This run uses the ASAP7 PDK with modified .lib files. The gates' delay, capacitance and power values were changed, so the results differ from those of the original ASAP7. The other PDK files (.lef, .gds, wire RC) are unchanged.

**src/rtl/inst_fetch_if.sv**
```systemverilog
// Fetch-stage bundle: execute redirect, instruction-memory request/response and decode-side FIFO head.
// master is the fetch unit; slave is the environment (execute, memory, decode).
interface inst_fetch_if #(
   parameter int XLEN   = 32,
   parameter int INST_W = 32
);
   logic              redirect_valid;
   logic [XLEN-1:0]   redirect_pc;
   logic              imem_req_valid;
   logic [XLEN-1:0]   imem_req_addr;
   logic              imem_req_ready;
   logic              imem_resp_valid;
   logic [INST_W-1:0] imem_resp_data;
   logic              inst_valid;
   logic [XLEN-1:0]   inst_pc;
   logic [INST_W-1:0] inst_data;
   logic              inst_ready;

   modport master (
      input  redirect_valid, redirect_pc,
      input  imem_req_ready, imem_resp_valid, imem_resp_data,
      input  inst_ready,
      output imem_req_valid, imem_req_addr,
      output inst_valid, inst_pc, inst_data
   );

   modport slave (
      output redirect_valid, redirect_pc,
      output imem_req_ready, imem_resp_valid, imem_resp_data,
      output inst_ready,
      input  imem_req_valid, imem_req_addr,
      input  inst_valid, inst_pc, inst_data
   );
endinterface

```
**src/rtl/inst_fetch.sv**
```systemverilog
// Instruction fetch: owns the PC, issues credit-limited memory requests, buffers {pc, inst}
// in a 2-entry FIFO with a registered head, and flushes on execute redirects.
module inst_fetch #(
   parameter int              XLEN     = 32,
   parameter logic [XLEN-1:0] RESET_PC = '0,
   parameter int              INST_W   = 32
) (
   input  logic         clk,
   input  logic         rst,
   inst_fetch_if.master bus
);

   typedef struct packed {
      logic [XLEN-1:0]   pc;
      logic [INST_W-1:0] data;
   } entry_t;

   logic [XLEN-1:0] fetch_pc;
   logic [1:0]      outstanding;
   logic [1:0]      drop_cnt;
   logic [XLEN-1:0] pcq [2];
   logic            pcq_wr;
   logic            pcq_rd;
   logic            head_valid;
   logic            tail_valid;
   entry_t          head;
   entry_t          tail;

   logic       redirect;
   logic       req_fire;
   logic       resp;
   logic       resp_keep;
   logic       pop;
   logic [2:0] credit_used;
   entry_t     new_entry;

   assign redirect    = bus.redirect_valid;
   assign resp        = bus.imem_resp_valid;
   assign credit_used = {1'b0, outstanding} + {2'b00, head_valid} + {2'b00, tail_valid};

   // Every accepted request is guaranteed a FIFO slot, so the response port never stalls.
   assign bus.imem_req_valid = rst && !redirect && (drop_cnt == 2'd0) && (credit_used < 3'd2);
   assign bus.imem_req_addr  = fetch_pc;

   assign req_fire  = bus.imem_req_valid && bus.imem_req_ready;
   assign resp_keep = resp && (drop_cnt == 2'd0) && !redirect;
   assign pop       = head_valid && bus.inst_ready && !redirect;
   assign new_entry = '{pc: pcq[pcq_rd], data: bus.imem_resp_data};

   assign bus.inst_valid = head_valid;
   assign bus.inst_pc    = head.pc;
   assign bus.inst_data  = head.data;

   // NOTE: sequential state uses non-blocking assignments so every register samples pre-edge values.
   always_ff @(posedge clk or negedge rst) begin
      if (!rst) begin
         fetch_pc    <= RESET_PC;
         outstanding <= 2'd0;
         drop_cnt    <= 2'd0;
         pcq_wr      <= 1'b0;
         pcq_rd      <= 1'b0;
      end else begin
         outstanding <= outstanding + {1'b0, req_fire} - {1'b0, resp};
         if (redirect) begin
            // In-flight requests still come back; count them so their data is discarded.
            fetch_pc <= bus.redirect_pc;
            drop_cnt <= outstanding - {1'b0, resp};
            pcq_wr   <= 1'b0;
            pcq_rd   <= 1'b0;
         end else begin
            if (req_fire) begin
               fetch_pc <= fetch_pc + XLEN'(4);
               pcq_wr   <= ~pcq_wr;
            end
            if (resp && (drop_cnt != 2'd0)) drop_cnt <= drop_cnt - 2'd1;
            if (resp_keep) pcq_rd <= ~pcq_rd;
         end
      end
   end

   // NOTE: the PC queue storage has no reset; its read/write pointers alone define emptiness.
   always_ff @(posedge clk) begin
      if (req_fire) pcq[pcq_wr] <= fetch_pc;
   end

   always_ff @(posedge clk or negedge rst) begin
      if (!rst) begin
         head_valid <= 1'b0;
         tail_valid <= 1'b0;
         head       <= '0;
         tail       <= '0;
      end else if (redirect) begin
         head_valid <= 1'b0;
         tail_valid <= 1'b0;
      end else begin
         case ({pop, resp_keep})
            2'b11: begin
               if (tail_valid) begin
                  head <= tail;
                  tail <= new_entry;
               end else begin
                  head <= new_entry;
               end
            end
            2'b10: begin
               if (tail_valid) begin
                  head       <= tail;
                  tail_valid <= 1'b0;
               end else begin
                  head_valid <= 1'b0;
               end
            end
            2'b01: begin
               if (head_valid) begin
                  tail       <= new_entry;
                  tail_valid <= 1'b1;
               end else begin
                  head       <= new_entry;
                  head_valid <= 1'b1;
               end
            end
            default: ;
         endcase
      end
   end

endmodule

```
**src/flat_wrapper.sv**
```systemverilog
// flat-port wrapper written by rule: the top's interface ports become plain ports
module inst_fetch_flat 
#(
   parameter int              XLEN     = 32,
   parameter logic [XLEN-1:0] RESET_PC = '0,
   parameter int              INST_W   = 32
)
  (clk, rst, bus_redirect_valid, bus_redirect_pc, bus_imem_req_ready, bus_imem_resp_valid, bus_imem_resp_data, bus_inst_ready, bus_imem_req_valid, bus_imem_req_addr, bus_inst_valid, bus_inst_pc, bus_inst_data);
  inst_fetch_if #(.XLEN(XLEN), .INST_W(INST_W)) bus_i ();
  input  logic clk;
  input  logic rst;
  input wire logic [$bits(bus_i.redirect_valid)-1:0] bus_redirect_valid;
  input wire logic [$bits(bus_i.redirect_pc)-1:0] bus_redirect_pc;
  input wire logic [$bits(bus_i.imem_req_ready)-1:0] bus_imem_req_ready;
  input wire logic [$bits(bus_i.imem_resp_valid)-1:0] bus_imem_resp_valid;
  input wire logic [$bits(bus_i.imem_resp_data)-1:0] bus_imem_resp_data;
  input wire logic [$bits(bus_i.inst_ready)-1:0] bus_inst_ready;
  output wire logic [$bits(bus_i.imem_req_valid)-1:0] bus_imem_req_valid;
  output wire logic [$bits(bus_i.imem_req_addr)-1:0] bus_imem_req_addr;
  output wire logic [$bits(bus_i.inst_valid)-1:0] bus_inst_valid;
  output wire logic [$bits(bus_i.inst_pc)-1:0] bus_inst_pc;
  output wire logic [$bits(bus_i.inst_data)-1:0] bus_inst_data;
  assign bus_i.redirect_valid = bus_redirect_valid;
  assign bus_i.redirect_pc = bus_redirect_pc;
  assign bus_i.imem_req_ready = bus_imem_req_ready;
  assign bus_i.imem_resp_valid = bus_imem_resp_valid;
  assign bus_i.imem_resp_data = bus_imem_resp_data;
  assign bus_i.inst_ready = bus_inst_ready;
  assign bus_imem_req_valid = bus_i.imem_req_valid;
  assign bus_imem_req_addr = bus_i.imem_req_addr;
  assign bus_inst_valid = bus_i.inst_valid;
  assign bus_inst_pc = bus_i.inst_pc;
  assign bus_inst_data = bus_i.inst_data;
  inst_fetch #(.XLEN(XLEN), .RESET_PC(RESET_PC), .INST_W(INST_W)) u_core (.clk(clk), .rst(rst), .bus(bus_i));
endmodule
```
**config.mk**
```make
export PLATFORM = asap7
export DESIGN_NAME = inst_fetch_flat
export DESIGN_NICKNAME = d
export VERILOG_FILES = /design/src/rtl/inst_fetch_if.sv /design/src/rtl/inst_fetch.sv /design/src/flat_wrapper.sv
export SDC_FILE = /design/constraint.sdc
export NUM_CORES = 1
export LEC_CHECK = 0
export BUFFER_PORTS_ARGS = -buffer_cell BUFx4_ASAP7_75t_R
export CAP_MARGIN = 20
export CORE_MARGIN = 1.2
export CORE_UTILIZATION = 45
export CORNER = TC
export DETAILED_ROUTE_END_ITERATION = 12
export GPL_ROUTABILITY_DRIVEN = 0
export GPL_TIMING_DRIVEN = 0
export PLACE_DENSITY = 0.66
export SYNTH_ARGS = -nofsm -noshare
export SYNTH_HDL_FRONTEND = slang
export SYNTH_SLANG_ARGS = --single-unit
export TC_NLDM_LIB_FILES = /design/modified/asap7sc7p5t_AO_RVT_TT_nldm_211120.lib /design/modified/asap7sc7p5t_INVBUF_RVT_TT_nldm_220122.lib /design/modified/asap7sc7p5t_OA_RVT_TT_nldm_211120.lib /design/modified/asap7sc7p5t_SIMPLE_RVT_TT_nldm_211120.lib /design/modified/asap7sc7p5t_SEQ_RVT_TT_nldm_220123.lib
```
**constraint.sdc**
```tcl
# times in ps, capacitances in fF
create_clock -name clk -period 590 [get_ports clk]
set_input_delay 118 -clock clk [delete_from_list [all_inputs] [get_ports clk]]
set_output_delay 118 -clock clk [all_outputs]
set_load 3 [all_outputs]
```
**asap7_excerpts/config.mk**
```make
# From asap7/config.mk (excerpt)
# The design's config.mk overrides what is set with ?=.
export DONT_USE_CELLS          = *x1p*_ASAP7* *xp*_ASAP7*
export DONT_USE_CELLS          += SDF* ICG*
export MIN_ROUTING_LAYER       ?= M2
export MIN_CLK_ROUTING_LAYER   ?= M4
export MAX_ROUTING_LAYER       ?= M7
```
**asap7_excerpts/tech.lef**
```lef
# From asap7/lef/asap7_tech_1x_201209.lef (excerpt)
LAYER M2
  TYPE ROUTING ;
  DIRECTION HORIZONTAL ;
  WIDTH 0.018 ;
  PITCH 0.045 0.036 ;
END M2
LAYER M3
  TYPE ROUTING ;
  DIRECTION VERTICAL ;
  PITCH 0.036 ;
  WIDTH 0.018 ;
END M3
LAYER M4
  TYPE ROUTING ;
  DIRECTION HORIZONTAL ;
  PITCH 0.048 ;
  WIDTH 0.024 ;
END M4
LAYER M5
  TYPE ROUTING ;
  DIRECTION VERTICAL ;
  PITCH 0.048 ;
  WIDTH 0.024 ;
END M5
LAYER M6
  TYPE ROUTING ;
  DIRECTION HORIZONTAL ;
  PITCH 0.064 ;
  WIDTH 0.032 ;
END M6
LAYER M7
  TYPE ROUTING ;
  DIRECTION VERTICAL ;
  PITCH 0.064 ;
  WIDTH 0.032 ;
  TYPE ROUTING ;
  DIRECTION VERTICAL ;
END M7
# From asap7/lef/asap7sc7p5t_28_R_1x_220121a.lef (excerpt)
SITE asap7sc7p5t
  CLASS CORE ;
  SIZE 0.054 BY 0.270 ;
END asap7sc7p5t
```
**asap7_excerpts/setRC.tcl**
```tcl
# From asap7/setRC.tcl (excerpt)
# kohm/um and fF/um, for estimates until the routed wires are extracted.
set_layer_rc -layer M2 -resistance 4.62311E-02 -capacitance 1.84542E-01
set_layer_rc -layer M3 -resistance 3.63251E-02 -capacitance 1.53955E-01
set_layer_rc -layer M4 -resistance 2.03083E-02 -capacitance 1.89434E-01
set_layer_rc -layer M5 -resistance 1.93005E-02 -capacitance 1.71593E-01
set_layer_rc -layer M6 -resistance 1.18619E-02 -capacitance 1.76146E-01
set_layer_rc -layer M7 -resistance 1.25311E-02 -capacitance 1.47030E-01
set_wire_rc -signal -resistance 3.23151E-02 -capacitance 1.73323E-01
set_wire_rc -clock -resistance 5.13971E-02 -capacitance 1.44549E-01
```
**asap7_excerpts/modified/cells.lib**
```liberty
/* modified .lib: these are not the original PDK's values */
/* An excerpt, not the whole library; the values are the modified ones that the flow read. It holds,
   for a selection of cell families, the type with the most total area after synthesis (run 1). It
   also covers part of the worst setup path after layout (run 1). Delay tables are given for some
   arcs of that path, cut to the rows and columns near its slews and loads. Further tables are
   examples, with their first few index points only. All files have the units and conditions of the
   first. Other cells, attributes and tables are omitted. */
/* /design/modified/asap7sc7p5t_AO_RVT_TT_nldm_211120.lib (modified) */
library (asap7sc7p5t_AO_RVT_TT_nldm_211120) {
  delay_model : table_lookup;
  capacitive_load_unit (1,ff);
  leakage_power_unit : "1pW";
  time_unit : "1ps";
  voltage_unit : "1V";
  input_threshold_pct_fall : 50;
  input_threshold_pct_rise : 50;
  nom_voltage : 0.7;
  output_threshold_pct_fall : 50;
  output_threshold_pct_rise : 50;
  slew_lower_threshold_pct_fall : 10;
  slew_lower_threshold_pct_rise : 10;
  slew_upper_threshold_pct_fall : 90;
  slew_upper_threshold_pct_rise : 90;
  lu_table_template (delay_template_7x7_x1) {
    variable_1 : input_net_transition;
    variable_2 : total_output_net_capacitance;
  }
  cell (AO21x1_ASAP7_75t_R) {
    area : 0.08748;
    leakage_power () {
      value : 86.1464;
    }
    pin (Y) {
      direction : output;
      function : "(A1 * A2) + (B)";
      max_capacitance : 46.08;
      timing () {
        related_pin : "A1";
        timing_sense : positive_unate;
        timing_type : combinational;
        cell_rise (delay_template_7x7_x1) {
          index_1 ("5, 10, 20");
          index_2 ("0.72, 1.44");
          values ( \
            "16.4919, 19.7289", \
            "17.5878, 20.8231", \
            "19.6007, 22.8395" \
          );
        }
      }
    }
    pin (A1) {
      direction : input;
      capacitance : 0.544905;
      rise_capacitance : 0.544905;
      fall_capacitance : 0.536529;
    }
    pin (A2) {
      direction : input;
      capacitance : 0.55862;
      rise_capacitance : 0.55862;
      fall_capacitance : 0.558218;
    }
    pin (B) {
      direction : input;
      capacitance : 0.559322;
      rise_capacitance : 0.55322;
      fall_capacitance : 0.559322;
    }
  }
}
/* /design/modified/asap7sc7p5t_INVBUF_RVT_TT_nldm_220122.lib (modified) */
library (asap7sc7p5t_INVBUF_RVT_TT_nldm_211120) {
  lu_table_template (delay_template_7x7_x1) {
    variable_1 : input_net_transition;
    variable_2 : total_output_net_capacitance;
  }
  cell (BUFx24_ASAP7_75t_R) {
    area : 0.4374;
    pin (Y) {
      direction : output;
      function : "A";
      max_capacitance : 1474.56;
      timing () {
        related_pin : "A";
        timing_sense : positive_unate;
        timing_type : combinational;
        cell_rise (delay_template_7x7_x1) {
          index_1 ("80, 160, 320");
          index_2 ("46.08, 92.16, 184.32");
          values ( \
            "53.0982, 63.4688, 82.9019", \
            "66.7396, 77.2634, 96.9175", \
            "84.5335, 95.3906, 115.034" \
          );
        }
      }
    }
    pin (A) {
      direction : input;
      capacitance : 3.00833;
      rise_capacitance : 3.00772;
      fall_capacitance : 3.00833;
    }
  }
  cell (BUFx2_ASAP7_75t_R) {
    area : 0.0729;
    leakage_power () {
      value : 88.6769;
    }
    pin (Y) {
      direction : output;
      function : "A";
      max_capacitance : 92.16;
    }
    pin (A) {
      direction : input;
      capacitance : 0.683877;
      rise_capacitance : 0.683877;
      fall_capacitance : 0.683814;
    }
  }
  cell (BUFx5_ASAP7_75t_R) {
    area : 0.11664;
    pin (Y) {
      direction : output;
      function : "A";
      max_capacitance : 184.32;
      timing () {
        related_pin : "A";
        timing_sense : positive_unate;
        timing_type : combinational;
        cell_rise (delay_template_7x7_x1) {
          index_1 ("5, 10");
          index_2 ("23.04, 46.08, 92.16");
          values ( \
            "38.6558, 57.4977, 94.8153", \
            "40.3554, 59.2975, 96.6628" \
          );
        }
      }
    }
    pin (A) {
      direction : input;
      capacitance : 0.80614;
      rise_capacitance : 0.80614;
      fall_capacitance : 0.805597;
    }
  }
  cell (INVx1_ASAP7_75t_R) {
    area : 0.04374;
    leakage_power () {
      value : 28.6489;
    }
    pin (Y) {
      direction : output;
      function : "!A";
      max_capacitance : 46.08;
      timing () {
        related_pin : "A";
        timing_sense : negative_unate;
        timing_type : combinational;
        cell_rise (delay_template_7x7_x1) {
          index_1 ("5, 10, 20");
          index_2 ("0.72, 1.44, 2.88");
          values ( \
            "8.70301, 12.4, 19.6251", \
            "10.9612, 14.636, 21.8143", \
            "14.6074, 19.2384, 26.6674" \
          );
        }
      }
    }
    pin (A) {
      direction : input;
      capacitance : 0.793508;
      rise_capacitance : 0.793508;
      fall_capacitance : 0.793148;
    }
  }
}
/* /design/modified/asap7sc7p5t_OA_RVT_TT_nldm_211120.lib (modified) */
library (asap7sc7p5t_OA_RVT_TT_nldm_211120) {
  lu_table_template (delay_template_7x7_x1) {
    variable_1 : input_net_transition;
    variable_2 : total_output_net_capacitance;
  }
  power_lut_template (power_template_7x7_x1) {
    variable_1 : input_transition_time;
    variable_2 : total_output_net_capacitance;
  }
  cell (OA21x2_ASAP7_75t_R) {
    area : 0.10206;
    leakage_power () {
      value : 99.5803;
    }
    pin (Y) {
      direction : output;
      function : "(A1 * B) + (A2 * B)";
      max_capacitance : 92.16;
      timing () {
        related_pin : "A1";
        timing_sense : positive_unate;
        timing_type : combinational;
        cell_rise (delay_template_7x7_x1) {
          index_1 ("5, 10, 20");
          index_2 ("1.44, 2.88, 5.76");
          values ( \
            "22.7177, 26.6897, 33.5838", \
            "24.3557, 28.3251, 35.2106", \
            "27.921, 31.8301, 38.7277" \
          );
        }
      }
      internal_power () {
        related_pin : "B";
        when : "(!A1 * A2)";
        rise_power (power_template_7x7_x1) {
          index_1 ("5, 10, 20");
          index_2 ("1.44, 2.88, 5.76");
          values ( \
            "0.151036, 0.158335, 0.16574", \
            "0.147816, 0.154895, 0.162489", \
            "0.144177, 0.147455, 0.155703" \
          );
        }
      }
    }
    pin (A1) {
      direction : input;
      capacitance : 0.532497;
      rise_capacitance : 0.525259;
      fall_capacitance : 0.532497;
    }
    pin (A2) {
      direction : input;
      capacitance : 0.561495;
      rise_capacitance : 0.560567;
      fall_capacitance : 0.561495;
    }
    pin (B) {
      direction : input;
      capacitance : 0.549748;
      rise_capacitance : 0.549748;
      fall_capacitance : 0.542507;
    }
  }
}
/* /design/modified/asap7sc7p5t_SIMPLE_RVT_TT_nldm_211120.lib (modified) */
library (asap7sc7p5t_SIMPLE_RVT_TT_nldm_211120) {
  lu_table_template (delay_template_7x7_x1) {
    variable_1 : input_net_transition;
    variable_2 : total_output_net_capacitance;
  }
  power_lut_template (power_template_7x7_x1) {
    variable_1 : input_transition_time;
    variable_2 : total_output_net_capacitance;
  }
  cell (AND2x2_ASAP7_75t_R) {
    area : 0.08748;
    leakage_power () {
      value : 77.8887;
    }
    pin (Y) {
      direction : output;
      function : "(A * B)";
      max_capacitance : 92.16;
    }
    pin (A) {
      direction : input;
      capacitance : 0.468826;
      rise_capacitance : 0.468826;
      fall_capacitance : 0.456;
    }
    pin (B) {
      direction : input;
      capacitance : 0.510532;
      rise_capacitance : 0.510244;
      fall_capacitance : 0.510532;
    }
  }
  cell (AND3x1_ASAP7_75t_R) {
    area : 0.08748;
    pin (Y) {
      direction : output;
      function : "(A * B * C)";
      max_capacitance : 46.08;
      timing () {
        related_pin : "C";
        timing_sense : positive_unate;
        timing_type : combinational;
        cell_rise (delay_template_7x7_x1) {
          index_1 ("5, 10, 20");
          index_2 ("1.44, 2.88, 5.76");
          values ( \
            "24.3453, 30.1676, 40.7916", \
            "25.224, 31.039, 41.6719", \
            "26.7915, 32.5924, 43.2196" \
          );
        }
      }
    }
    pin (A) {
      direction : input;
      capacitance : 0.572062;
      rise_capacitance : 0.571429;
      fall_capacitance : 0.572062;
    }
    pin (B) {
      direction : input;
      capacitance : 0.536425;
      rise_capacitance : 0.536425;
      fall_capacitance : 0.524868;
    }
    pin (C) {
      direction : input;
      capacitance : 0.535721;
      rise_capacitance : 0.535721;
      fall_capacitance : 0.523099;
    }
  }
  cell (AND4x1_ASAP7_75t_R) {
    area : 0.10206;
    pin (Y) {
      direction : output;
      function : "(A * B * C * D)";
      max_capacitance : 46.08;
      timing () {
        related_pin : "D";
        timing_sense : positive_unate;
        timing_type : combinational;
        cell_rise (delay_template_7x7_x1) {
          index_1 ("80, 160");
          index_2 ("0.72, 1.44");
          values ( \
            "34.709, 38.5685", \
            "39.8886, 43.9136" \
          );
        }
      }
    }
    pin (A) {
      direction : input;
      capacitance : 0.576781;
      rise_capacitance : 0.575659;
      fall_capacitance : 0.576781;
    }
    pin (B) {
      direction : input;
      capacitance : 0.535945;
      rise_capacitance : 0.535945;
      fall_capacitance : 0.524934;
    }
    pin (C) {
      direction : input;
      capacitance : 0.532825;
      rise_capacitance : 0.532825;
      fall_capacitance : 0.520007;
    }
    pin (D) {
      direction : input;
      capacitance : 0.550746;
      rise_capacitance : 0.550746;
      fall_capacitance : 0.538158;
    }
  }
  cell (MAJx2_ASAP7_75t_R) {
    area : 0.13122;
    leakage_power () {
      value : 165.178;
    }
    pin (Y) {
      direction : output;
      function : "(A * B) + (A * C) + (B * C)";
      max_capacitance : 92.16;
      timing () {
        related_pin : "A";
        timing_sense : positive_unate;
        timing_type : combinational;
        cell_rise (delay_template_7x7_x1) {
          index_1 ("5, 10, 20");
          index_2 ("1.44, 2.88, 5.76");
          values ( \
            "15.9187, 18.7435, 23.5397", \
            "17.0024, 19.8215, 24.6174", \
            "19.3785, 22.1866, 26.982" \
          );
        }
      }
    }
    pin (A) {
      direction : input;
      capacitance : 0.699213;
      rise_capacitance : 0.698787;
      fall_capacitance : 0.699213;
    }
    pin (B) {
      direction : input;
      capacitance : 1.31942;
      rise_capacitance : 1.30896;
      fall_capacitance : 1.31942;
    }
    pin (C) {
      direction : input;
      capacitance : 1.12204;
      rise_capacitance : 1.12204;
      fall_capacitance : 1.12107;
    }
  }
  cell (NAND2x1_ASAP7_75t_R) {
    area : 0.08748;
    leakage_power () {
      value : 42.8807;
    }
    pin (Y) {
      direction : output;
      function : "(!A) + (!B)";
      max_capacitance : 46.08;
      timing () {
        related_pin : "A";
        timing_sense : negative_unate;
        timing_type : combinational;
        cell_rise (delay_template_7x7_x1) {
          index_1 ("5, 10, 20");
          index_2 ("0.72, 1.44, 2.88");
          values ( \
            "10.5846, 13.6081, 19.5053", \
            "12.3343, 15.4571, 21.3345", \
            "16.0657, 19.1296, 25.0799" \
          );
        }
      }
      internal_power () {
        related_pin : "B";
        rise_power (power_template_7x7_x1) {
          index_1 ("5, 10");
          index_2 ("0.72, 1.44, 2.88");
          values ( \
            "0.157055, 0.163302, 0.168363", \
            "0.150876, 0.155771, 0.161433" \
          );
        }
      }
    }
    pin (A) {
      direction : input;
      capacitance : 1.02979;
      rise_capacitance : 1.02979;
      fall_capacitance : 0.99213;
    }
    pin (B) {
      direction : input;
      capacitance : 1.02994;
      rise_capacitance : 1.0284;
      fall_capacitance : 1.02994;
    }
  }
  cell (NOR2x1_ASAP7_75t_R) {
    area : 0.08748;
    leakage_power () {
      value : 39.3901;
    }
    pin (Y) {
      direction : output;
      function : "(!A * !B)";
      max_capacitance : 46.08;
      timing () {
        related_pin : "A";
        timing_sense : negative_unate;
        timing_type : combinational;
        cell_rise (delay_template_7x7_x1) {
          index_1 ("5, 10");
          index_2 ("0.72, 1.44");
          values ( \
            "12.155, 15.8294", \
            "14.1242, 17.8276" \
          );
        }
      }
    }
    pin (A) {
      direction : input;
      capacitance : 0.921251;
      rise_capacitance : 0.886644;
      fall_capacitance : 0.921251;
    }
    pin (B) {
      direction : input;
      capacitance : 0.935806;
      rise_capacitance : 0.935806;
      fall_capacitance : 0.933533;
    }
  }
  cell (OR4x1_ASAP7_75t_R) {
    area : 0.10206;
    leakage_power () {
      value : 39.0838;
    }
    pin (Y) {
      direction : output;
      function : "(A) + (B) + (C) + (D)";
      max_capacitance : 46.08;
      timing () {
        related_pin : "A";
        timing_sense : positive_unate;
        timing_type : combinational;
        cell_rise (delay_template_7x7_x1) {
          index_1 ("5, 10, 20");
          index_2 ("0.72, 1.44, 2.88");
          values ( \
            "17.1406, 21.034, 28.4292", \
            "19.2931, 23.1681, 30.5702", \
            "22.995, 26.8723, 34.284" \
          );
        }
      }
    }
    pin (A) {
      direction : input;
      capacitance : 0.524634;
      rise_capacitance : 0.524634;
      fall_capacitance : 0.521398;
    }
    pin (B) {
      direction : input;
      capacitance : 0.485632;
      rise_capacitance : 0.476145;
      fall_capacitance : 0.485632;
    }
    pin (C) {
      direction : input;
      capacitance : 0.482044;
      rise_capacitance : 0.472586;
      fall_capacitance : 0.482044;
    }
    pin (D) {
      direction : input;
      capacitance : 0.499164;
      rise_capacitance : 0.488217;
      fall_capacitance : 0.499164;
    }
  }
  cell (TIEHIx1_ASAP7_75t_R) {
    area : 0.04374;
    leakage_power () {
      value : 0.394575;
    }
    pin (H) {
      direction : output;
      function : "1";
    }
  }
  cell (XNOR2x2_ASAP7_75t_R) {
    area : 0.16038;
    leakage_power () {
      value : 104.076;
    }
    pin (Y) {
      direction : output;
      function : "(A * B) + (!A * !B)";
      max_capacitance : 92.16;
      timing () {
        related_pin : "A";
        timing_sense : positive_unate;
        timing_type : combinational;
        when : "B";
        cell_rise (delay_template_7x7_x1) {
          index_1 ("5, 10");
          index_2 ("1.44, 2.88, 5.76");
          values ( \
            "18.5456, 21.6754, 27.0504", \
            "19.5234, 22.6529, 28.0289" \
          );
        }
      }
    }
    pin (A) {
      direction : input;
      capacitance : 1.26445;
      rise_capacitance : 1.25891;
      fall_capacitance : 1.26445;
    }
    pin (B) {
      direction : input;
      capacitance : 1.22245;
      rise_capacitance : 1.22245;
      fall_capacitance : 1.0865;
    }
  }
}
/* /design/modified/asap7sc7p5t_SEQ_RVT_TT_nldm_220123.lib (modified) */
library (asap7sc7p5t_SEQ_RVT_TT_nldm_220123) {
  lu_table_template (delay_template_7x7) {
    variable_1 : input_net_transition;
    variable_2 : total_output_net_capacitance;
  }
  power_lut_template (passive_power_template_7x1) {
    variable_1 : input_transition_time;
  }
  cell (DFFASRHQNx1_ASAP7_75t_R) {
    area : 0.37908;
    leakage_power () {
      value : 193.332;
    }
    pin (QN) {
      direction : output;
      function : "IQN";
      max_capacitance : 46.08;
      timing () {
        related_pin : "CLK";
        timing_sense : non_unate;
        timing_type : rising_edge;
        cell_rise (delay_template_7x7) {
          index_1 ("5, 10");
          index_2 ("0.72, 1.44");
          values ( \
            "63.5946, 70.026", \
            "65.7333, 72.1625" \
          );
        }
      }
    }
    pin (CLK) {
      direction : input;
      capacitance : 0.472157;
      rise_capacitance : 0.472157;
      fall_capacitance : 0.470318;
      internal_power () {
        when : "(!D * !RESETN * !SETN * !QN)";
        rise_power (passive_power_template_7x1) {
          index_1 ("5, 10");
          values ( \
            "0.218951, 0.216569" \
          );
        }
      }
    }
    pin (D) {
      direction : input;
      capacitance : 0.572913;
      rise_capacitance : 0.572913;
      fall_capacitance : 0.56993;
    }
    pin (RESETN) {
      direction : input;
      capacitance : 0.754586;
      rise_capacitance : 0.754586;
      fall_capacitance : 0.75207;
    }
    pin (SETN) {
      direction : input;
      capacitance : 1.10104;
      rise_capacitance : 1.09878;
      fall_capacitance : 1.10104;
    }
    ff (IQN,IQNN) {
      clear : "!SETN";
      clocked_on : "CLK";
      next_state : "!D";
      preset : "!RESETN";
    }
  }
}
```
# results with the modified .lib
Yosys cells after proc, flatten, opt, wreduce, memory -nomap -nowiden
Memory sizes are Yosys's and may differ from the RTL's.
Index checks and enable logic that the tools add are counted.
- register bits: 168
- RAM bits: 64
- bits of input ports: 70
- logic and storage cells: 77
- memories kept: 1
- memories (memory ; words ; width ; read ports ; clocked after memory_dff ; wr ports ; RTL line ; RTL):
    u_core.pcq ; 2 ; 32 ; 1 ; 0 ; 1 ; inst_fetch.sv:21 ; logic [XLEN-1:0] pcq [2];
- add/subtract/negate cells: 7
- order comparisons: 1
- equality and inequality tests: 9
- muxes and demuxes: 23
- bitwise operators: 3
- reductions and logical operators: 22
- operators with widths (cell ; number):
    $mux 64 ; 5
    $pmux 64 s3 ; 1
    $pmux 64 s2 ; 1
    $mux 32 ; 2
    $add 32x3->32 const B ; 1
    $mux 1 ; 10
    $reduce_bool 2->1 ; 5
    $logic_and 1x1->1 ; 9
    $reduce_and 4->1 ; 2
    $ne 2x1->1 const B ; 3
    $reduce_bool 3->1 ; 2
    $eq 2x2->1 const B ; 2
    $mux 2 ; 2
    $pmux 1 s2 ; 2
    $reduce_and 2->1 ; 2
    $sub 2x1->2 ; 2
    $add 2x1->3 ; 1
    $add 3x1->3 ; 1
    $lt 3x2->1 const B ; 1
    $ne 3x2->1 const B ; 1
    $ne 3x3->1 const B ; 1
    $not 1->1 ; 3
    $add 2x1->2 ; 1
    $eq 2x1->1 const B ; 1
    other kinds (4) ; 4

Logic depth before layout (Yosys ltp)
Gate-level depths: netlist (run 1).
- word-level depth: 7
- mapped depth: 8
- depth with buffers taken out: 5

Worst setup path after synthesis (run 1)
Ideal clock, no wire load.
- path type: in2reg
- start: input port bus_imem_resp_valid
- end: register u_core.head, in the netlist u_core.bus.inst_pc[18]
- setup time: 34.6 ps
- arrival: 368.5 ps
- data required time: 555.4 ps
- setup slack: 187.0 ps
- stages on the path: 8
- path buffers: 3
- cells stage by stage: BUFx2 -> AND3x1 -> OR4x1 -> BUFx2 -> AOI22x1 -> BUFx2 -> NAND2x1 -> AOI22x1
- cells in the longest elaborated chain, start to end: 5
- elaborated cells between the ends (all ways): 10
- those cells by class: eq/ne: 5; mux: 1; reduce/logical: 4
- ends and longest elaborated chain (item ; RTL line ; RTL):
    start: declaration ; flat_wrapper.sv:15 ; input wire logic [$bits(bus_i.imem_resp_valid)-1:0] bus_imem_resp_valid;
    $logic_and 1x1->1 (*) (2 in a row) ; inst_fetch.sv:46 ; assign resp_keep = resp && (drop_cnt == 2'd0) && !redirect;
    $eq 2x1->1 or $eq 2x2->1 (tied branches) ; inst_fetch.sv:96 ; case ({pop, resp_keep})
    $ne 2x2->1 (no line) (tied with other cells) ; -- ;
    $reduce_and 4->1 (no line) ; -- ;
    end signal: assignment ; inst_fetch.sv:99 ; head <= tail;
    end signal: assignment ; inst_fetch.sv:102 ; head <= new_entry;
    end signal: assignment ; inst_fetch.sv:107 ; head <= tail;
    end: declaration ; inst_fetch.sv:26 ; entry_t head;
Every way passes the cells marked *; elsewhere a longest branch is shown, timed or not.
A chain may end at the register's enable or synchronous reset.

Worst setup path in the final report (run 1)
- start: input port rst
- end: output port bus_imem_req_valid
- cells in the longest elaborated chain, start to end: 3
- ends and longest elaborated chain (item ; RTL line ; RTL):
    start: declaration ; flat_wrapper.sv:11 ; input logic rst;
    $logic_and 1x1->1 (3 in a row) ; inst_fetch.sv:42 ; assign bus.imem_req_valid = rst && !redirect && (drop_cnt == 2'd0) && (credit_used < 3'd2);
    end: declaration ; flat_wrapper.sv:18 ; output wire logic [$bits(bus_i.imem_req_valid)-1:0] bus_imem_req_valid;
No other way between the ends.

The excerpt's cells in the synthesized netlist (run 1)
- cells by type (cell type ; number ; total area (µm²)):
    DFFASRHQNx1 ; 168 ; 63.685
    OA21x2 ; 122 ; 12.451
    NAND2x1 ; 125 ; 10.935
    AO21x1 ; 111 ; 9.710
    INVx1 ; 173 ; 7.567
    BUFx2 ; 83 ; 6.051
    NOR2x1 ; 56 ; 4.899
    AND2x2 ; 51 ; 4.461
    OR4x1 ; 14 ; 1.429
    XNOR2x2 ; 7 ; 1.123
    AND3x1 ; 6 ; 0.525
    AND4x1 ; 5 ; 0.510
    MAJx2 ; 1 ; 0.131
    TIEHIx1 ; 1 ; 0.044
    other types (21) ; 272 ; 45.023
    all cells ; 1195 ; 168.545

Worst setup path after layout (run 1), arc by arc
Extracted parasitics: loads include the wires, and delays are computed at the effective capacitance, not at the whole load.
- path type: in2out
- input arrival: 118.0 ps
- arc by arc (cell type ; arc ; edges ; input wire delay (ps) ; input transition (ps) ; fanout ; load capacitance (fF) ; arc delay (ps)):
    BUFx5 ; A to Y ; rise to rise ; 0.1 ; 0.2 ; 51 ; 51.47 ; 45.1
    BUFx24 ; A to Y ; rise to rise ; 23.1 ; 129.3 ; 63 ; 59.46 ; 55.0
    AND4x1 ; D to Y ; rise to rise ; 24.3 ; 88.8 ; 2 ; 1.39 ; 38.8
    AND3x1 ; C to Y ; rise to rise ; 0.1 ; 19.5 ; 2 ; 2.47 ; 30.7
    BUFx4 ; A to Y ; rise to rise ; 0.5 ; 26.2 ; 1 ; 3.31 ; 31.8
- arrival: 367.9 ps
- data required time: 472.0 ps
- setup slack: 104.1 ps

# results with the modified .lib
==> run summary, run 1 <==
Post-CTS Setup Bufs -> 0
Seq/Total Area, Yosys -> 48.9%
Core ar. -> 370 um^2
Post-Syn Area -> 169 um^2
# hold bufs at CTS -> 0
Critical Path Sink -> bus_imem_req_valid
H-tree depth -> 1
largest net degree at the start of global routing -> 64
vias in the first global route -> 10900
share of cells above drive strength 1 -> 34.4%
final setup margin -> 104 ps
quantity of gates resized following cts -> 0
WS Path Type -> in -> out
wl on M2 -> 1.52 mm
Tmin final -> 486 ps
r2r worst-path depth -> 6
r2r endpoint -> u_core.bus.imem_req_addr[25]
NetSw -> 0.615 mW
M4 wire length -> 421 um
final std cells w/o fill -> 1717
Max IR drop VDD -> 2.60 mV
Initial DRT Pass Iterations -> 4
Main synth FF type -> DFFASRHQNx1
row cnt -> 71
dpl hpwl -> 2.91 mm
overall global routing resource usage -> 9.68%
unrepaired setup endpoints after global routing -> no
Req. time, crit path -> 472 ps
asr flop ratio synth -> 72.4%
fin crit share -> 82.4%
clock buffer count from CTS -> 25
drc violations -> 0
Routed Wire Length -> 3.86 mm
Root Driver -> BUFx4
max-slew violation count -> 0
die height -> 21.8 um
critical path arrival -> 368 ps
DP Worst Slack -> 66.6 ps
die width -> 21.8 um
Final setup viols -> 0
Initial Utilization -> 45.6%
total of max-cap violations -> 0
worst-path maximum fanout -> 63
clock slew at reported path FFs -> 18 ps
Reg power frac -> 43.3%
R2R Setup Slk -> 179 ps
Hold WC Path Type -> in -> async
DR vias -> 12200
Setup crit start kind -> input pin
outcome -> completed
Mapped Cells -> 1195
Max Fclk -> 2060 MHz
CP endpoint kind -> output port
fin nets -> 1627
critical path launch point -> rst
grt ovf -> 0
Worst Tran Pin Value -> 136 ps
Layout area overhead -> 21.0%
clk buf depth -> 3
YS warnings -> 1
Syn Area/Cell -> 0.141 um^2
combinational power share -> 37.6%
CTS tree -> done
Relative slew margins -> 57.5%
# diodes -> 0
Clock Latency Late Sink -> 105 ps
number of nets with antenna violations after routing -> 0
Static Leak -> 101 nW
routed len/inst -> 2.25 um
Cell Int Power -> 1.03 mW
Clk network pwr share -> 19.1%
first-pass GRT wire length -> 6.00 mm
routed wl M3 -> 1.80 mm
Hold WS -> 14.5 ps
power density cells -> 8060 nW/um^2
I/O pin cnt -> 168
Clock Skews -> 11.4 ps
Vias/cell -> 7.13
clk sinks -> 232
reg2reg start -> u_core.bus.imem_req_addr[6]
Yosys reg bits -> 232
die area -> 473 um^2
Port Buffers -> 166
Iter 0 DRT Violations -> 372
overall power -> 1.64 mW
final hold viol count -> 0
Net Sw Frac -> 37.4%
Yosys cell types -> 35
dpl cells -> 1672
final core occ -> 55.2%
[sequential cells by signal, indices dropped and copies added (netlist names)]
register / count
u_core.pcq: 64
u_core.tail: 64
u_core.bus.imem_req_addr: 32
u_core.bus.inst_data: 32
u_core.bus.inst_pc: 32
u_core.drop_cnt: 2
u_core.outstanding: 2
u_core.bus.inst_valid: 1
u_core.pcq_rd: 1
u_core.pcq_wr: 1
u_core.tail_valid: 1
[worst max-delay path: stages]
cell    delay [ps]
BUFx5           45
BUFx24          55
AND4x1          39
AND3x1          31
BUFx4           32
[cells in the final DEF (no fill, tap or decap), drive strengths merged, types with 2 or more instances in the layout]
| cell type | n |
|---|---|
| BUF | 293 |
| XNOR2 | 7 |
| OR5 | 6 |
| OA21 | 122 |
| OR4 | 15 |
| AO32 | 10 |
| OR3 | 14 |
| OAI21 | 2 |
| OA22 | 7 |
| AND2 | 51 |
| AOI21 | 39 |
| INV | 178 |
| AO21 | 111 |
| AO221 | 37 |
| AO222 | 6 |
| DFFASRHQN | 168 |
| OR2 | 10 |
| AO22 | 5 |
| OA211 | 36 |
| AND3 | 6 |
| DFFHQN | 64 |
| XOR2 | 2 |
| AND4 | 5 |
| AOI22 | 26 |
| NOR3 | 3 |
| TIEHI | 168 |
| NAND2 | 125 |
| NOR2 | 56 |
[power groups by stage]
stage          clock (mW)  sequential, mW  combinational (mW)
2_1_floorplan           0           0.708               0.460
3_3_place_gp            0           0.724               0.614
3_5_place_dp            0           0.724               0.621
4_1_cts             0.318           0.714               0.623
5_1_grt             0.334           0.724               0.653
6_report            0.314           0.713               0.618
[metal layers]
layer  part of all wire [%]  global-route usage [%]  up-vias
M4                       11                    2.64      134
M3                       47                    18.7      821
M5                      3.0                    2.04        0
M7                        0                       0        -
M1                        -                       -     4570
M6                        0                       0        0
M2                       39                    24.1     6714
[cell usage after synthesis, types with 2 or more instances]
library cell | instances | area, um^2
NOR3x1 | 3 | 0.481
OA22x2 | 7 | 1.02
XNOR2x2 | 7 | 1.12
DFFASRHQNx1 | 168 | 63.7
AOI22x1 | 26 | 3.79
NAND2x1 | 125 | 10.9
AOI21x1 | 39 | 4.55
OR4x1 | 14 | 1.43
OAI21x1 | 2 | 0.233
AO222x2 | 6 | 1.05
DFFHQNx1 | 64 | 18.7
OR3x1 | 13 | 1.14
OR2x4 | 2 | 0.233
OA211x2 | 36 | 4.20
OR2x2 | 8 | 0.700
BUFx3 | 2 | 0.175
INVx1 | 173 | 7.57
XOR2x2 | 2 | 0.321
AO32x1 | 10 | 1.17
BUFx2 | 83 | 6.05
AND3x1 | 6 | 0.525
AND2x2 | 51 | 4.46
AO21x1 | 111 | 9.71
AND4x1 | 5 | 0.510
NOR2x1 | 56 | 4.90
AO221x1 | 37 | 5.39
AO22x1 | 5 | 0.656
OA21x2 | 122 | 12.5
OR5x1 | 6 | 0.700
[area by class of cell]
cell class,count,area (um^2)
Timing Repair Buffer,168,17.8
Inverter,173,7.57
Sequential cell,232,82.3
Clock buffer,40,5.85
Fill cell,2024,166
Tie cell,168,7.35
Tap cell,142,4.14
Buffer,85,6.23
Clock inverter,5,0.350
Multi-Input combinational cell,704,72.4
[per-stage QoR]
step | instance area (um^2) | TNS [ps]
2_1_floorplan | 176 | 0
3_3_place_gp | 197 | -1380
3_5_place_dp | 198 | 0
4_1_cts | 204 | 0
5_1_grt | 204 | 0
6_report | 204 | 0
[worst min path at each step]
stage	startpoint	to	slack (ps)
after floorplan	u_core.bus.inst_pc[25]	u_core.bus.inst_pc[25]	68
after global placement	u_core.bus.inst_pc[10]	u_core.bus.inst_pc[10]	70
after detailed placement	u_core.bus.inst_pc[16]	u_core.bus.inst_pc[16]	70
after CTS	rst	u_core.bus.inst_data[13]	17
after global routing	rst	u_core.tail[13]	4
final	rst	u_core.bus.inst_data[15]	14
[cells by family after synthesis]
group	share of synthesized area (%)
compound gates	26.3
simple gates	15.7
buf+inv	8.18
flops	48.9
xor+xnor	0.856
fa+ha+maj	0.0779
other cells	0.0260
Power figures use the tool's default switching activity.
==> inputs of run 2 (changes only) <==
==> constraint.sdc (replaced) <==
# times in ps, capacitances in fF
create_clock -name clk -period 460 [get_ports clk]
set_input_delay 92 -clock clk [delete_from_list [all_inputs] [get_ports clk]]
set_output_delay 92 -clock clk [all_outputs]
set_load 3 [all_outputs]
# results with the modified .lib
==> run 2 against run 1 <==
Non-clock buffer count grew 3. Sequential power grew 28%. Critical path depth grew 1. Routed wire length grew 0.78%. Clock power grew 28%. Setup slack lost 90 ps. Via count grew 0.70%. Final cell count grew 0.17%. Sequential share of layout area shrank 0.092 points. Global-route usage is the same. Critical endpoint unchanged. Highest routed layer unchanged.
==> run summary, run 2 (same netlist as run 1, synthesis figures left out) <==
CTS tree -> done
drc violations -> 0
clock buffer count from CTS -> 25
Slowest-stage cell, CP -> BUFx24
WS Path Type -> in -> out
row cnt -> 71
overall power -> 2.11 mW
Relative slew margins -> 52.3%
routed len/inst -> 2.26 um
Setup crit start kind -> input pin
Initial Utilization -> 45.6%
Iter 0 DRT Violations -> 411
critical path launch point -> rst
number of nets with antenna violations after routing -> 0
DP Worst Slack -> -37.4 ps
power density cells -> 10300 nW/um^2
r2r worst-path depth -> 6
I/O pin cnt -> 168
worst path bufs/invs -> 4
die height -> 21.8 um
Routed Wire Length -> 3.89 mm
fin nets -> 1630
Root Driver -> BUFx4
Worst Tran Pin Value -> 153 ps
grt M3 use -> 18.7%
Max stage delay on crit path -> 55 ps
Clock Skews -> 11.5 ps
CP endpoint kind -> output port
Static Leak -> 102 nW
most frequent cells in the layout -> 173 x INVx1, 168 x BUFx4, 168 x DFFASRHQNx1, 168 x TIEHIx1, 125 x NAND2x1
Initial DRT Pass Iterations -> 5
unrepaired setup endpoints after global routing -> no
outcome -> completed
H-tree depth -> 1
grt ovf -> 0
Stages on worst setup path -> 6
most common cell after layout, fill and taps aside -> INVx1
Max Fclk -> 2240 MHz
Final setup viols -> 0
die width -> 21.8 um
clk sinks -> 232
die area -> 473 um^2
vias in the first global route -> 10900
r2r endpoint -> u_core.bus.imem_req_addr[25]
Top delay family on crit path -> buffers and inverters
Top Registers -> u_core.pcq: 64 flops, u_core.tail: 64 flops
GR Layer Usage M2 -> 24.1%
clock slew at reported path FFs -> 18 ps
dpl hpwl -> 2.91 mm
M4 GRT Util -> 2.64%
reg2reg start -> u_core.bus.imem_req_addr[6]
Vias/cell -> 7.17
Tmin final -> 446 ps
number of fill cells -> 2025
DR vias -> 12300
final hold viol count -> 0
final core occ -> 55.3%
overall global routing resource usage -> 9.68%
Core ar. -> 370 um^2
Max IR drop VDD -> 3.33 mV
Layout area overhead -> 21.3%
CP Cell Sequence -> BUFx2 -> BUFx5 -> BUFx24 -> AND4x1 -> AND3x1 -> BUFx4
share of cells above drive strength 1 -> 34.5%
critical path arrival -> 354 ps
largest net degree at the start of global routing -> 64
Hold WC Path Type -> in -> async
Clock Latency Late Sink -> 105 ps
max-slew violation count -> 0
R2R Setup Slk -> 48 ps
fin crit share -> 96.9%
Req. time, crit path -> 368 ps
total of max-cap violations -> 0
busiest layer in global routing -> M2
setup TNS -> 0 ps
Hold WS -> 2.96 ps
worst-path maximum fanout -> 51
final setup margin -> 14.2 ps
# diodes -> 0
first-pass GRT wire length -> 6.00 mm
Post-CTS Setup Bufs -> 0
Port Buffers -> 166
clk buf depth -> 3
[run 2: through the flow]
stage	cell area, um^2	std cells
final	204	1720
after global routing	204	1720
after CTS	204	1718
after detailed placement	198	1672
after global placement	197	1670
after floorplan	176	1362
[run 2: timing repair]
action	4_1_cts	5_1_grt
resized for setup	0	0
setup endpoints to repair	0	1
endpoints found under the hold margin	46	2
hold buffers	1	1
[run 2: cell type report]
class                      instances  area (um^2)  share of cell area [%]
tap                              142         4.14                    2.02
inverter                         173         7.57                    3.70
tie                              168         7.35                    3.59
buffer                            85         6.23                    3.04
sequential                       232         82.3                    40.3
clock inverter                     5        0.350                   0.171
multi-input combinational        704         72.4                    35.4
clock buffer                      40         5.85                    2.86
timing repair buffer             171         18.3                    8.95
[run 2: per-layer routing]
metal | wire length, um | vias to the layer above
M3 | 1820 | 816
M7 | 0 | -
M5 | 118 | 0
M4 | 417 | 141
M2 | 1540 | 6792
M6 | 0 | 0
M1 | - | 4576
[run 2: worst max path at each step]
stage	end	slack (ps)
finish	bus_imem_req_valid	14
detailed placement	u_core.pcq[0][10]	-37
global placement	u_core.pcq[0][10]	-128
CTS	bus_imem_req_valid	23
global route	bus_imem_req_valid	8
floorplan	u_core.bus.imem_req_addr[23]	80
[run 2: power breakdown]
part / switching (mW) / total [mW] / internal, mW
Sequential: 0.159 / 0.914 / 0.756
Combinational: 0.408 / 0.793 / 0.385
Clock: 0.222 / 0.403 / 0.181
